## src/rtl/phase_controller_pkg.sv

```systemverilog
// Shared types for the traffic-signal phase controller: lamp encodings and FSM states.
package tl_pkg;

  typedef enum logic [1:0] {
    L_OFF    = 2'b00,
    L_GREEN  = 2'b01,
    L_YELLOW = 2'b10,
    L_RED    = 2'b11
  } light_t;

  typedef enum logic [1:0] {
    S_FLASH,
    S_ALLRED,
    S_GREEN,
    S_YELLOW
  } ctl_state_t;

endpackage

```

## src/rtl/phase_controller_if.sv

```systemverilog
// Sensor/lamp bundle between the intersection sensors, the controller and the lamp drivers.
interface phase_controller_if #(
  parameter int NPHASE = 3,
  parameter int CW     = 8
);
  localparam int PW = $clog2(NPHASE);

  logic [NPHASE-1:0]    sensor;
  logic [NPHASE*CW-1:0] max_green;
  logic                 flash_req;
  logic [2*NPHASE-1:0]  light;
  logic [PW-1:0]        active_phase;
  logic                 phase_done;

  modport master (
    output sensor, max_green, flash_req,
    input  light, active_phase, phase_done
  );

  modport slave (
    input  sensor, max_green, flash_req,
    output light, active_phase, phase_done
  );
endinterface

```

## src/rtl/phase_controller_arbiter.sv

```systemverilog
// Rotating-priority demand arbiter: picks the first waiting phase after cur, wrapping around.
module phase_arbiter #(
  parameter int NPHASE = 3,
  parameter int PW     = $clog2(NPHASE)
) (
  input  logic [NPHASE-1:0] sensor_i,
  input  logic [PW-1:0]     cur_i,
  output logic [PW-1:0]     next_phase_o,
  output logic              other_demand_o
);

  localparam logic [PW:0] NP_W = (PW+1)'(NPHASE);

  logic [PW:0] idx;

  // Scan from the farthest candidate down so the nearest waiting phase is the last to win.
  always_comb begin
    // NOTE: every output gets a default before any conditional assignment, otherwise a latch is inferred.
    next_phase_o   = cur_i;
    other_demand_o = 1'b0;
    idx            = '0;
    for (int k = NPHASE - 1; k >= 1; k--) begin
      idx = {1'b0, cur_i} + (PW+1)'(k);
      if (idx >= NP_W) idx = idx - NP_W;
      if (sensor_i[idx[PW-1:0]]) begin
        next_phase_o   = idx[PW-1:0];
        other_demand_o = 1'b1;
      end
    end
  end

endmodule

```

## src/rtl/phase_controller.sv

```systemverilog
// Sensor-actuated signal controller: FLASH -> ALLRED -> GREEN -> YELLOW cycling over NPHASE
// mutually exclusive phases with min/max green, gap-out, round-robin service and flash override.
module phase_controller
  import tl_pkg::*;
#(
  parameter int NPHASE    = 3,
  parameter int CW        = 8,
  parameter int MIN_GREEN = 5,
  parameter int YELLOW_T  = 3,
  parameter int ALLRED_T  = 1,
  parameter int FLASH_T   = 2
) (
  input  logic             Clock,
  input  logic             reset,
  phase_controller_if.slave bus
);

  localparam int PW = $clog2(NPHASE);
  localparam int TW = CW + 1;

  localparam logic [TW-1:0] MIN_W    = TW'(MIN_GREEN);
  localparam logic [TW-1:0] YELLOW_W = TW'(YELLOW_T);
  localparam logic [TW-1:0] ALLRED_W = TW'(ALLRED_T);
  localparam logic [TW-1:0] FLASH_W  = TW'(FLASH_T);

  ctl_state_t    state_q, state_d;
  logic [CW-1:0] timer_q, timer_d;
  logic [PW-1:0] cur_q, cur_d;
  logic [PW-1:0] next_q, next_d;
  logic          done_q, done_d;

  logic [CW-1:0] mg [NPHASE];
  logic [PW-1:0] arb_next;
  logic          other;
  logic [TW-1:0] timer_inc;
  logic [TW-1:0] eff_max;
  logic          max_out;
  logic          gap_out;
  light_t        lamp [NPHASE];

  for (genvar p = 0; p < NPHASE; p++) begin : g_field
    assign mg[p]                 = bus.max_green[p*CW +: CW];
    assign bus.light[2*p +: 2]   = lamp[p];
  end

  phase_arbiter #(
    .NPHASE (NPHASE),
    .PW     (PW)
  ) u_arb (
    .sensor_i       (bus.sensor),
    .cur_i          (cur_q),
    .next_phase_o   (arb_next),
    .other_demand_o (other)
  );

  // timer_inc is "cycles spent once this cycle completes"; one bit wider so it never wraps.
  always_comb begin
    timer_inc = {1'b0, timer_q} + TW'(1);
    eff_max   = ({1'b0, mg[cur_q]} > MIN_W) ? {1'b0, mg[cur_q]} : MIN_W;
    max_out   = timer_inc >= eff_max;
    gap_out   = (timer_inc >= MIN_W) && !bus.sensor[cur_q];
  end

  always_comb begin
    state_d = state_q;
    cur_d   = cur_q;
    next_d  = next_q;
    done_d  = 1'b0;
    timer_d = (&timer_q) ? timer_q : timer_q + CW'(1);

    if (bus.flash_req) begin
      state_d = S_FLASH;
      timer_d = '0;
    end else begin
      unique case (state_q)
        S_FLASH: begin
          if (timer_inc >= FLASH_W) begin
            cur_d   = '0;
            next_d  = '0;
            timer_d = '0;
            state_d = (ALLRED_T == 0) ? S_GREEN : S_ALLRED;
          end
        end
        S_ALLRED: begin
          if (timer_inc >= ALLRED_W) begin
            state_d = S_GREEN;
            cur_d   = next_q;
            timer_d = '0;
          end
        end
        S_GREEN: begin
          if (other && (max_out || gap_out)) begin
            state_d = S_YELLOW;
            next_d  = arb_next;
            timer_d = '0;
          end
        end
        S_YELLOW: begin
          if (timer_inc >= YELLOW_W) begin
            done_d  = 1'b1;
            timer_d = '0;
            if (ALLRED_T == 0) begin
              state_d = S_GREEN;
              cur_d   = next_q;
            end else begin
              state_d = S_ALLRED;
            end
          end
        end
        default: state_d = S_FLASH;
      endcase
    end
  end

  always_ff @(posedge Clock or negedge reset) begin
    if (!reset) begin
      state_q <= S_FLASH;
      timer_q <= '0;
      cur_q   <= '0;
      next_q  <= '0;
      done_q  <= 1'b0;
    end else begin
      // NOTE: non-blocking assignments so every register samples the pre-edge values of the others.
      state_q <= state_d;
      timer_q <= timer_d;
      cur_q   <= cur_d;
      next_q  <= next_d;
      done_q  <= done_d;
    end
  end

  // Lamps are a pure decode of state_q/cur_q, so they glitch only when those registers change.
  always_comb begin
    for (int p = 0; p < NPHASE; p++) begin
      lamp[p] = L_RED;
      if (state_q == S_FLASH) begin
        lamp[p] = L_OFF;
      end else if (cur_q == PW'(p)) begin
        if (state_q == S_GREEN)  lamp[p] = L_GREEN;
        if (state_q == S_YELLOW) lamp[p] = L_YELLOW;
      end
    end
  end

  assign bus.active_phase = (state_q == S_FLASH) ? '0 : cur_q;
  assign bus.phase_done   = done_q;

endmodule

```

## src/flat_wrapper.sv

```systemverilog
// flat-port wrapper written by rule: the top's interface ports become plain ports
module phase_controller_flat import tl_pkg::*;
#(
  parameter int NPHASE    = 3,
  parameter int CW        = 8,
  parameter int MIN_GREEN = 5,
  parameter int YELLOW_T  = 3,
  parameter int ALLRED_T  = 1,
  parameter int FLASH_T   = 2
)
  (Clock, reset, bus_sensor, bus_max_green, bus_flash_req, bus_light, bus_active_phase, bus_phase_done);
  phase_controller_if #(.NPHASE(NPHASE), .CW(CW)) bus_i ();
  input  logic Clock;
  input  logic reset;
  input wire logic [$bits(bus_i.sensor)-1:0] bus_sensor;
  input wire logic [$bits(bus_i.max_green)-1:0] bus_max_green;
  input wire logic [$bits(bus_i.flash_req)-1:0] bus_flash_req;
  output wire logic [$bits(bus_i.light)-1:0] bus_light;
  output wire logic [$bits(bus_i.active_phase)-1:0] bus_active_phase;
  output wire logic [$bits(bus_i.phase_done)-1:0] bus_phase_done;
  assign bus_i.sensor = bus_sensor;
  assign bus_i.max_green = bus_max_green;
  assign bus_i.flash_req = bus_flash_req;
  assign bus_light = bus_i.light;
  assign bus_active_phase = bus_i.active_phase;
  assign bus_phase_done = bus_i.phase_done;
  phase_controller #(.NPHASE(NPHASE), .CW(CW), .MIN_GREEN(MIN_GREEN), .YELLOW_T(YELLOW_T), .ALLRED_T(ALLRED_T), .FLASH_T(FLASH_T)) u_core (.Clock(Clock), .reset(reset), .bus(bus_i));
endmodule
```

## config.mk

```make
export PLATFORM = asap7
export DESIGN_NAME = phase_controller_flat
export DESIGN_NICKNAME = d
export VERILOG_FILES = /design/src/rtl/phase_controller_pkg.sv /design/src/rtl/phase_controller_if.sv /design/src/rtl/phase_controller_arbiter.sv /design/src/rtl/phase_controller.sv /design/src/flat_wrapper.sv
export SDC_FILE = /design/constraint.sdc
export NUM_CORES = 1
export LEC_CHECK = 0
export ABC_AREA = 1
export BUFFER_PORTS_ARGS = -buffer_cell BUFx3_ASAP7_75t_R
export CAP_MARGIN = 20
export CELL_PAD_IN_SITES_DETAIL_PLACEMENT = 0
export CELL_PAD_IN_SITES_GLOBAL_PLACEMENT = 1
export CORE_MARGIN = 3
export CORE_UTILIZATION = 47
export CORNER = BC
export CTS_BUF_LIST = BUFx16f_ASAP7_75t_R
export CTS_CLUSTER_DIAMETER = 20
export DETAILED_ROUTE_END_ITERATION = 7
export GPL_ROUTABILITY_DRIVEN = 0
export HOLD_SLACK_MARGIN = 2.0
export PLACE_DENSITY_LB_ADDON = 0.1
export RECOVER_POWER = 100
export REMOVE_ABC_BUFFERS = 1
export SLEW_MARGIN = 10
export SYNTH_ARGS = -nofsm -noshare
export SYNTH_HDL_FRONTEND = slang
export SYNTH_SLANG_ARGS = --single-unit
```

## constraint.sdc

```tcl
# times in ps, capacitances in fF
create_clock -name Clock -period 430 [get_ports Clock]
set_clock_uncertainty 10 [all_clocks]
set_input_delay 86 -clock Clock [delete_from_list [all_inputs] [get_ports Clock]]
set_output_delay 86 -clock Clock [all_outputs]
set_load 2 [all_outputs]
```

## After elaboration in Yosys (flattened, before gate mapping)

Index checks and enable logic that the tools add are counted.

- Register bits after elaboration: 15
- Bits of input ports: 30
- Output and inout port bits: 9
- Logic and storage cells: 95

- Add/subtract/negate cells: 6
- $lt $le $gt $ge: 12
- Eq/ne operators: 12
- Muxes and demuxes: 46
- Bitwise gates (word level): 2
- Reduce and logical (&&, ||, !) cells: 12

Operators with widths:

| operator | count |
|---|---|
| two-way mux 8 bit | 9 |
| two-way mux 2 bit | 21 |
| case mux 8 bit (4 select lines) | 1 |
| greater-or-equal comparator 9 x 2 -> 1 bit, second input constant | 2 |
| binary-select mux 8 bit (select 2 bit) | 1 |
| inequality test 3 x 2 -> 1 bit, second input constant | 4 |
| AND reduction 4 bit | 3 |
| adder 8 x 1 -> 9 bit, second input constant | 1 |
| greater-or-equal comparator 9 x 1 -> 1 bit, second input constant | 1 |
| greater-or-equal comparator 9 x 3 -> 1 bit, second input constant | 1 |
| greater-or-equal comparator 9 bit | 1 |
| less-than comparator 2 x 3 -> 1 bit, second input constant | 3 |
| adder 8 x 1 -> 8 bit, second input constant | 1 |
| greater-than comparator 8 x 3 -> 1 bit, second input constant | 1 |
| two-way mux 1 bit | 8 |
| case mux 2 bit (2 select lines) | 2 |
| case mux 2 bit (4 select lines) | 1 |
| AND reduction 8 bit | 1 |
| binary-select mux 1 bit (select 2 bit) | 3 |
| equality test 2 bit, second input constant | 3 |
| greater-or-equal comparator 3 x 2 -> 1 bit, second input constant | 2 |
| inequality test 2 x 1 -> 1 bit, second input constant | 3 |
| equality test 2 x 1 -> 1 bit, second input constant | 2 |
| zero test 2 bit | 2 |
| other kinds (10) | 13 |

## Longest topological paths before layout

Gate-level depths: netlist of run 1.

- Word-level depth: 12
- Depth in mapped cells: 19
- Mapped depth without buffers: 18

## Modules after synthesis

From an unflattened synthesis of run 1, not the netlist that was laid out.

- Cells, all modules: 277
- Area, all modules: 30.035 um2

By module, submodules not included:

| module | instances | cells each | area an instance (um2) | sequential area each (um2) |
|---|---|---|---|---|
| phase_controller | 1 | 253 | 27.440 | 5.686 |
| phase_arbiter | 1 | 24 | 2.595 | 0.000 |

## Worst setup path before layout of run 1

OpenSTA, ideal clock, no wires.

- Kind: input port to flip-flop
- Start point: input port bus_max_green[11]
- End point: register u_core.timer_q[1]
- Setup time: 14.8 ps
- Arrival time: 275.3 ps
- Required time: 405.2 ps
- Setup slack: 129.9 ps
- Stages on the path: 16
- Path through: INVx1 OAI21x1 AOI21x1 NAND2x1 NOR2x1 AOI21x1 NAND2x1 NAND2x1 NOR2x1 NAND2x1 OAI21x1 AOI21x1 OAI21x1 NAND2x2 INVx6 NOR2x2

- Word-level cells in the longest chain between the ends: 11

RTL lines:

| element | RTL line | source |
|---|---|---|
| start: declaration | flat_wrapper.sv:16 | `input wire logic [$bits(bus_i.max_green)-1:0] bus_max_green;` |
| binary-select mux 8 bit (select 2 bit) (*) | phase_controller.sv:59 | `eff_max = ({1'b0, mg[cur_q]} > MIN_W) ? {1'b0, mg[cur_q]} : MIN_W;` |
| two-way mux 8 bit (not written as such) (*) (2 in series) | phase_controller.sv:59 |  |
| greater-than comparator 8 x 3 -> 1 bit | phase_controller.sv:59 |  |
| two-way mux 8 bit (*) | phase_controller.sv:59 |  |
| greater-or-equal comparator 9 bit (*) | phase_controller.sv:60 | `max_out = timer_inc >= eff_max;` |
| logical OR 1 bit (*) | phase_controller.sv:92 | `if (other && (max_out \|\| gap_out)) begin` |
| logical AND 1 bit (*) | phase_controller.sv:92 |  |
| two-way mux 8 bit (*) | phase_controller.sv:92 |  |
| case mux 8 bit (4 select lines) (*) | phase_controller.sv:75 | `unique case (state_q)` |
| two-way mux 8 bit (*) | phase_controller.sv:71 | `if (bus.flash_req) begin` |
| named net u_core.timer_d[1] | phase_controller.sv:27 | `logic [CW-1:0] timer_q, timer_d;` |
| end signal: assignment | phase_controller.sv:125 | `timer_q <= timer_d;` |
| end: declaration | phase_controller.sv:27 |  |

The timed path passes the listed nets; every way through them passes the cells marked *. The select of a mux whose other input is x is not followed.
A chain may end at the register's enable or synchronous reset.

## Worst setup path in the final report of run 1

- Start point: register u_core.cur_q[0]
- End point: register u_core.timer_q[2]

- Word-level cells in the longest chain between the ends: 12
- Elaborated cells between the ends (all ways): 30

RTL lines:

| element | RTL line | source |
|---|---|---|
| start: declaration | phase_controller.sv:28 | `logic [PW-1:0] cur_q, cur_d;` |
| start signal: assignment | phase_controller.sv:126 | `cur_q <= cur_d;` |
| inverter 2 -> 3 bit (not written as such) | phase_controller.sv:59 |  |
| binary-select mux 8 bit (select 2 bit) | phase_controller.sv:59 |  |
| two-way mux 8 bit (not written as such) (2 in series) | phase_controller.sv:59 |  |
| greater-than comparator 8 x 3 -> 1 bit | phase_controller.sv:59 |  |
| two-way mux 8 bit | phase_controller.sv:59 |  |
| greater-or-equal comparator 9 bit | phase_controller.sv:60 |  |
| logical OR 1 bit | phase_controller.sv:92 |  |
| logical AND 1 bit (*) | phase_controller.sv:92 |  |
| two-way mux 8 bit (*) | phase_controller.sv:92 |  |
| case mux 8 bit (4 select lines) (*) | phase_controller.sv:75 |  |
| two-way mux 8 bit (*) | phase_controller.sv:71 |  |
| named net u_core.timer_d[2] | phase_controller.sv:27 |  |

Marks and branches as above.

==> metrics.md, run 1 <==
| Metric | Value |
|---|---|
| Status | `finished clean` |
| First-pass GRT wire length | `990 µm` |
| CP arrival | `368 ps` |
| Leak | `19.3 nW` |
| CTS Sinks | `15` |
| Nets | `338` |
| CP max stage cell | `DFFASRHQNx1` |
| Core area | `56.3 µm²` |
| Worst Setup End Kind | `flop` |
| CTS tree | `built` |
| Filler cells | `363` |
| CP top delay family | `simple AND/OR/NAND/NOR gates` |
| Worst path max stage delay | `57 ps` |
| Count of final setup violators | `0` |
| Max Freq | `2740 MHz` |
| Initial DRC Count | `55` |
| CTS max path bufs | `2` |
| Slew Limit Fails | `0` |
| Synthesized area per cell | `0.112 µm²` |
| Hpwl dp | `531 µm` |
| Crit Path Class | `reg -> reg` |
| # DRC | `0` |
| Die area | `190 µm²` |
| Final non-filler cell total | `361` |
| Min cycle time layout | `365 ps` |
| H-Tree Depth | `1` |
| M2 usage | `7.90%` |
| M3 Resource Use GR | `7.28%` |
| Ports | `39` |
| Worst R2R Setup Slack | `65 ps` |
| Total clock buffers created by CTS | `3` |
| Worst Path Max Fanout | `21` |
| CTS resizes | `0` |
| Worst path most repeated cell | `NAND2x1` |
| M4 Use GR | `1.72%` |
| Cell area after synthesis | `28.6 µm²` |
| Req. time, crit path | `434 ps` |
| Initial Util | `50.8%` |
| Die Wd | `13.8 µm` |
| Post-CTS setup buffers | `0` |
| Worst min path class | `reg -> reg` |
| Area share of the largest cell type after synthesis | `19.9%` |
| Cell variety after synth | `28` |
| CP Launch Type | `flop` |
| DRT Pass-1 Iters | `3` |
| Worst slew pin tran | `80.0 ps` |
| Final WS setup | `65.5 ps` |
| Crit path buf inv count | `3` |
| Mapped Cells | `256` |
| Row Count | `27` |
| RSZ-0062 raised after global routing | `false` |
| Area grow syn2layout | `18.0%` |
| Yosys reg bits | `15` |
| Gr usage total | `3.91%` |
| Port Buf Inserts | `38` |
| Largest net degree at the start of global routing | `22` |
| Vias in the first global route | `2,114` |
| Antenna-violating nets left | `0` |
| Post-synth top area cell | `DFFASRHQNx1` |
| Via count | `2,119` |
| Max-cap violation count | `0` |
| GR peak layer | `M2` |
| Fraction of layout cells with a size suffix above 1 | `27.4%` |
| Hold_buf cts | `0` |
| Cell Pwr Density | `20,100 nW/µm²` |
| Fin crit share | `84.8%` |
| Setup_tns | `0 ps` |
| Clock-pin transition on the worst setup and hold timing paths | `7 ps` |
| Sequential fraction of the synthesis area | `19.9%` |
| GRT overflow | `0` |
| Peak supply drop | `4.38 mV` |
| Diodes inserted | `0` |
| FF/Latch Area | `5.69 µm²` |
| DR WL/cell | `1.66 µm` |
| Worst slack at placement | `86.5 ps` |
| Yosys warnings | `1` |
| WL final | `598 µm` |
| Multi-input gate area | `19.3 µm²` |
| Root buffer cell | `BUFx16f` |
| Relative max-transition margin | `75.0%` |
| Die Y | `13.8 µm` |
| Clock latency on the worst-skew pair | `28 ps` |
| Via density per instance | `5.87` |
| Placed cells | `357` |
| Hold Vio Cnt, Final | `0` |
| Cell chain of the critical path | `BUFx2, INVx1, NAND2x1, NAND2x1, AOI21x1, NAND2x1, NOR2x1, AOI21x1, NAND2x1, NAND2x1, NOR2x1, NAND2x1, OAI21x1, AOI21x1, OAI21x1, NAND2x1, INVx6, NOR2x1` |
| Synth top area cells | `DFFASRHQNx1, NOR2x1, NAND2x1, AOI21x1, OAI21x1` |
[state kept, by name, indices dropped and copies added, names as in the netlist]
name / cells
u_core.bus.phase_done: 1
u_core.cur_q: 2
u_core.next_q: 2
u_core.state_q: 2
u_core.timer_q: 8
[through the flow]
| stage | hold WS, ps | instance area [µm²] | utilization, % | total power, mW |
|---|---|---|---|---|
| global placement | 28.0 | 33.3 | 59.2 | 0.612 |
| global route | 29.6 | 33.7 | 59.9 | 0.710 |
| floorplan | 26.3 | 28.3 | - | 0.537 |
| CTS | 28.3 | 34.4 | 61.0 | 0.702 |
| finish | 28.6 | 33.7 | 59.9 | 0.678 |
| detailed placement | 28.2 | 33.3 | 59.2 | 0.613 |
[worst register-to-register path, stage by stage, from the launching register on]
cell	delay (ps)
DFFASRHQNx1	57
BUFx2	47
INVx1	21
NAND2x1	9
NAND2x1	10
AOI21x1	13
NAND2x1	17
NOR2x1	18
AOI21x1	17
NAND2x1	9
NAND2x1	14
NOR2x1	10
NAND2x1	11
OAI21x1	10
AOI21x1	10
OAI21x1	14
NAND2x1	31
INVx6	13
NOR2x1	9
[power by group]
part	switching, mW	internal [mW]
registers	0.0205	0.0592
clock network	0.0233	0.0643
logic	0.326	0.185
[cell usage after synthesis, drive strengths merged]
cell / count
OR4: 2
OAI22: 2
AOI21: 23
TIEHI: 1
AND3: 4
BUF: 7
XOR2: 1
OA211: 2
NAND2: 43
AO22: 2
INV: 45
AND2: 13
AO21: 17
DFFASRHQN: 15
OAI21: 20
XNOR2: 3
OA21: 6
NOR2: 47
AO221: 1
NAND3: 2
[cell usage in the layout, fill, tap and decap left out, types with 13 or more instances in the layout]
master and n:
NAND2x1 33, INVx1 42, NOR2x1 45, OAI21x1 20, TIEHIx1 15, BUFx3 30, AND2x2 13, AOI21x1 23
AO21x1 17, DFFASRHQNx1 15
[kinds of logic after synthesis]
| kind of cell | share of synthesized area (%) |
|---|---|
| xor gates and xnor gates | 2.24 |
| other | 0.153 |
| and+or+nand+nor | 38.7 |
| buffers and inverters | 10.9 |
| AOI/OAI and AO/OA | 28.1 |
| DFF | 19.9 |
[layer usage]
metal,share of wire [%],routed length (µm),vias to the layer above
M6,0,0,0
M4,9.9,59,29
M1,-,-,892
M7,0,0,-
M2,37,219,1114
M5,8.5,51,0
M3,45,267,84
[layout make-up]
class,instances,share of cell area (%)
Multi-Input combinational cell,188,57.2
Sequential cell,15,16.9
Timing Repair Buffer,40,9.94
Inverter,45,6.40
Tap cell,54,4.67
Clock buffer,3,2.85
Tie cell,15,1.95
Clock inverter,1,0.173
[worst paths after layout]
check / cells past startpoint / startpoint / to
min: 1 / u_core.next_q[1]$_DFFE_PN0P_ / u_core.cur_q[1]$_DFFE_PN0P_
max reg2reg: 18 / u_core.cur_q[0]$_DFFE_PN0P_ / u_core.timer_q[2]$_DFF_PN0_
max in group asynchronous: 1 / reset / u_core.next_q[0]$_DFFE_PN0P_
max: 18 / u_core.cur_q[0]$_DFFE_PN0P_ / u_core.timer_q[2]$_DFF_PN0_
min in group asynchronous: 1 / reset / u_core.timer_q[3]$_DFF_PN0_
min reg2reg: 1 / u_core.next_q[1]$_DFFE_PN0P_ / u_core.cur_q[1]$_DFFE_PN0P_
No activity file was read; power rests on OpenSTA's default activity.
==> inputs of run 2 (changes only) <==
Settings changed: CORE_UTILIZATION 47 to 44.
Clock period 430 ps to 340 ps, I/O delays scaled along.
==> metrics.md, run 2 (synthesis results as in run 1) <==
| Metric | Value |
|---|---|
| H-Tree Depth | `1` |
| Worst Path Max Fanout | `14` |
| Hpwl dp | `549 µm` |
| Antenna-violating nets left | `0` |
| Via count | `2,082` |
| Req. time, crit path | `344 ps` |
| Hold Crit Depth | `1` |
| Row Count | `28` |
| Count of final setup violators | `0` |
| Fin crit share | `94.0%` |
| Post-CTS setup buffers | `0` |
| CP arrival | `323 ps` |
| Hold EP | `u_core.cur_q[0]$_DFFE_PN0P_` |
| Die Wd | `14.1 µm` |
| CTS tree | `built` |
| Leak | `19.8 nW` |
| CP Launch Type | `flop` |
| Multi-input gate area | `19.6 µm²` |
| Design Power | `878 µW` |
| R2R depth | `17` |
| Most frequent cells in the layout | `INVx1, NOR2x1, NAND2x1, BUFx3, AOI21x1` |
| Fraction of layout cells with a size suffix above 1 | `29.2%` |
| Port Buf Inserts | `38` |
| Die Y | `14.1 µm` |
| Worst slew pin tran | `56.3 ps` |
| Nets | `339` |
| Via density per instance | `5.72` |
| Cell Area, Placed | `33.5 µm²` |
| Crit Path Class | `reg -> reg` |
| Core area | `60.4 µm²` |
| Largest Register | `u_core.timer_q` |
| DRT Pass-1 Iters | `2` |
| Hold Vio Cnt, Final | `0` |
| RSZ-0062 raised after global routing | `false` |
| Worst R2R Setup Slack | `20 ps` |
| Worst min path class | `reg -> reg` |
| Clock-pin transition on the worst setup and hold timing paths | `8 ps` |
| CTS max path bufs | `2` |
| Hold_buf cts | `0` |
| First-pass GRT wire length | `976 µm` |
| Reg2reg start | `u_core.cur_q[1]$_DFFE_PN0P_` |
| Largest net degree at the start of global routing | `26` |
| Max FFs per register | `8` |
| Total clock buffers created by CTS | `3` |
| CP Launch Point | `u_core.cur_q[1]$_DFFE_PN0P_` |
| Initial Util | `47.3%` |
| Max-cap violation count | `0` |
| Worst R2R End | `u_core.timer_q[6]$_DFF_PN0_` |
| Area grow syn2layout | `19.8%` |
| Min cycle time layout | `320 ps` |
| Vias in the first global route | `2,061` |
| Ports | `39` |
| Design area | `34.2 µm²` |
| Clock latency on the worst-skew pair | `28 ps` |
| Root buffer cell | `BUFx16f` |
| Slew Limit Fails | `0` |
| Initial DRC Count | `37` |
| CTS resizes | `0` |
| FF/Latch Area | `5.69 µm²` |
| Filler cells | `387` |
| WL final | `607 µm` |
| Most common cell after layout, fill and taps aside | `INVx1` |
| Relative max-transition margin | `82.4%` |
| Max Freq | `3130 MHz` |
| Cell Pwr Density | `25,700 nW/µm²` |
| Diodes inserted | `0` |
| DR WL/cell | `1.67 µm` |
| Gr usage total | `3.89%` |
| Status | `finished clean` |
| Worst hold path startpoint | `u_core.next_q[0]$_DFFE_PN0P_` |
| # DRC | `0` |
| GRT overflow | `0` |
| CTS Sinks | `15` |
| Die area | `198 µm²` |
| Worst Setup End Kind | `flop` |
| Peak supply drop | `5.21 mV` |
## run 2: worst max path at each step
stage                                       end
detailed placement  u_core.timer_q[1]$_DFF_PN0_
CTS                 u_core.timer_q[6]$_DFF_PN0_
floorplan           u_core.timer_q[1]$_DFF_PN0_
global route        u_core.timer_q[6]$_DFF_PN0_
finish              u_core.timer_q[6]$_DFF_PN0_
global placement    u_core.timer_q[6]$_DFF_PN0_
## run 2: report_power, final
group	switching (mW)	internal (mW)
Sequential	0.0188	0.0748
Combinational	0.434	0.241
Clock	0.0292	0.0813
Total	0.481	0.397
## run 2: final cells by class
class / instances / area share, %
well taps: 56 / 4.77
clock inverters: 1 / 0.170
tie cells: 15 / 1.92
multi-input cells: 188 / 57.1
clock buffers: 3 / 2.81
repair buffers: 41 / 10.3
flip-flops and latches: 15 / 16.6
inverters: 45 / 6.30
## run 2: metrics by stage
step | hold slack (ps) | utilization [%] | instances | setup TNS, ps | setup WS, ps
detailed placement | 29.2 | 55.5 | 360 | 0 | 22.4
global route | 30.9 | 56.7 | 364 | 0 | 6.28
finish | 28.5 | 56.7 | 364 | 0 | 20.4
floorplan | 26.3 | - | 263 | -214 | -25.3
CTS | 29.3 | 57.2 | 364 | 0 | 21.2
global placement | 28.7 | 55.5 | 360 | 0 | 26.4
## run 2: layer usage
| metal | share of wire [%] | track usage (%) | routed length, µm | up-vias |
|---|---|---|---|---|
| M7 | 0 | 0 | 0 | - |
| M6 | 0 | 0 | 0 | 0 |
| M5 | 7.7 | 2.01 | 47 | 0 |
| M4 | 14 | 2.92 | 83 | 25 |
| M3 | 43 | 6.84 | 263 | 72 |
| M2 | 35 | 7.46 | 213 | 1091 |
| M1 | - | - | - | 894 |
## run 2: critical path: stages, from the launching register on
cell,delay [ps]
DFFASRHQNx1,51
BUFx3,32
NOR2x1,20
INVx1,11
NAND2x1,16
NOR2x2,12
NAND2x2,8
OAI21x1,13
NAND2x1,9
NAND2x1,13
NOR2x1,10
NAND2x1,10
OAI21x1,10
AOI21x1,11
OAI21x1,16
NAND2x2,23
INVx6,13
NOR2x2,8
==> inputs of run 3 (changes only) <==
Settings changed: RECOVER_POWER 100 to 25.
==> metrics.md, run 3 (synthesis results as in run 1) <==
| Metric | Value |
|---|---|
| Final WS setup | `20.5 ps` |
| Largest net degree at the start of global routing | `26` |
| Total clock buffers created by CTS | `3` |
| Worst Hold Slack | `28.9 ps` |
| H-Tree Depth | `1` |
| DR WL M3 | `262 µm` |
| Multi-input gate area | `19.8 µm²` |
| Port Buf Inserts | `38` |
| Row Count | `28` |
| Vias in the first global route | `2,061` |
| Via density per instance | `5.73` |
| Worst Setup End Kind | `flop` |
| GRT overflow | `0` |
| Top sig layer | `M5` |
| Worst R2R End | `u_core.timer_q[6]$_DFF_PN0_` |
| Die area | `198 µm²` |
| Worst min path class | `reg -> reg` |
| CP arrival | `323 ps` |
| Post-CTS setup buffers | `0` |
| Hold EP | `u_core.cur_q[0]$_DFFE_PN0P_` |
| Hold_buf cts | `0` |
| Fraction of layout cells with a size suffix above 1 | `29.9%` |
| R2R depth | `17` |
| Slew Limit Fails | `0` |
| FF/Latch Area | `5.69 µm²` |
| Clock-pin transition on the worst setup and hold timing paths | `8 ps` |
| Req. time, crit path | `344 ps` |
| Fin crit share | `94.0%` |
| Antenna-violating nets left | `0` |
| Crit Path Class | `reg -> reg` |
| Peak supply drop | `5.22 mV` |
| Area grow syn2layout | `20.8%` |
| Max-cap violation count | `0` |
| RSZ-0062 raised after global routing | `false` |
| Gr usage total | `3.89%` |
| First-pass GRT wire length | `976 µm` |
| Worst hold path startpoint | `u_core.next_q[0]$_DFFE_PN0P_` |
| Largest Register | `u_core.timer_q` |
| Via count | `2,087` |
| Relative max-transition margin | `82.5%` |
| CTS max path bufs | `2` |
| Die Y | `14.1 µm` |
| M2 wire length | `212 µm` |
| Max FFs per register | `8` |
| Worst slack at placement | `22.4 ps` |
| Initial DRC Count | `37` |
| DR WL M4 | `86 µm` |
| Filler cells | `382` |
| Hold Vio Cnt, Final | `0` |
| Reg2reg start | `u_core.cur_q[1]$_DFFE_PN0P_` |
| Hold Crit Depth | `1` |
| Worst R2R Setup Slack | `20 ps` |
| Leak | `20.1 nW` |
| Worst Path Max Fanout | `14` |
| Diodes inserted | `0` |
| Nets | `339` |
| # DRC | `0` |
| DRT Pass-1 Iters | `2` |
| CTS Sinks | `15` |
| CP Launch Type | `flop` |
| Status | `finished clean` |
| DR WL/cell | `1.67 µm` |
| Min cycle time layout | `320 ps` |
| WL final | `608 µm` |
| Hpwl dp | `549 µm` |
| Root buffer cell | `BUFx16f` |
| Clock latency on the worst-skew pair | `28 ps` |
| Most frequent cells in the layout | `INVx1, NOR2x1, BUFx3` |
| Cell Pwr Density | `25,800 nW/µm²` |
| Die Wd | `14.1 µm` |
| Worst slew pin tran | `56.0 ps` |
| Initial Util | `47.3%` |
| Core area | `60.4 µm²` |
| CTS resizes | `0` |
| Max Freq | `3130 MHz` |
| Count of final setup violators | `0` |
| Ports | `39` |
| Most common cell after layout, fill and taps aside | `INVx1` |
| CTS tree | `built` |
run 3: cell count changes in the layout (fill, tap and decap cells not counted):
cell     previous run  this run
BUFx2               8         1
BUFx3              32        39
NAND3x1             2         1
NAND3x2             0         1
NOR2x1             41        40
NOR2x2              6         7
run 3: metal layers:
layer	up-vias	global-route usage [%]
M1	893	-
M2	1087	7.46
M3	82	6.84
M4	25	2.92
M5	0	2.01
M6	0	0
M7	-	0
run 3: layout make-up:
cell class,count,area share [%]
Sequential cell,15,16.5
Clock buffer,3,2.79
Clock inverter,1,0.169
Timing Repair Buffer,41,10.5
Tap cell,56,4.73
Inverter,45,6.25
Multi-Input combinational cell,188,57.2
Tie cell,15,1.90
run 3: worst max path at each step:
stage	slack, ps	cells past startpoint	end	start
after CTS	21	16	u_core.timer_q[6]$_DFF_PN0_	u_core.cur_q[1]$_DFFE_PN0P_
after global placement	26	16	u_core.timer_q[6]$_DFF_PN0_	u_core.cur_q[1]$_DFFE_PN0P_
final	20	17	u_core.timer_q[6]$_DFF_PN0_	u_core.cur_q[1]$_DFFE_PN0P_
after floorplan	-25	17	u_core.timer_q[1]$_DFF_PN0_	u_core.cur_q[0]$_DFFE_PN0P_
after detailed placement	22	16	u_core.timer_q[1]$_DFF_PN0_	u_core.cur_q[1]$_DFFE_PN0P_
after global routing	6	16	u_core.timer_q[6]$_DFF_PN0_	u_core.cur_q[1]$_DFFE_PN0P_
run 3: critical path: stages, from the launching register on:
cell         delay [ps]
DFFASRHQNx1          51
BUFx3                32
NOR2x1               20
INVx1                11
NAND2x1              16
NOR2x2               12
NAND2x2               8
OAI21x1              13
NAND2x1               9
NAND2x1              13
NOR2x1               10
NAND2x1              10
OAI21x1              10
AOI21x1              11
OAI21x1              16
NAND2x2              23
INVx6                13
NOR2x2                8
run 3: power by group:
part | switching, mW | internal [mW] | total, mW
logic | 0.436 | 0.248 | 0.684
registers | 0.0203 | 0.0749 | 0.0951
clock network | 0.0292 | 0.0813 | 0.110
total | 0.485 | 0.405 | 0.890
run 3: through the flow:
step	TNS, ps	instance area, µm²	power [mW]	utilization [%]	cells
2_1_floorplan	-214	28.3	0.679	-	263
3_3_place_gp	0	33.5	0.783	55.5	360
3_5_place_dp	0	33.5	0.785	55.5	360
4_1_cts	0	34.6	0.896	57.2	364
5_1_grt	0	34.5	0.930	57.2	364
6_report	0	34.5	0.890	57.2	364
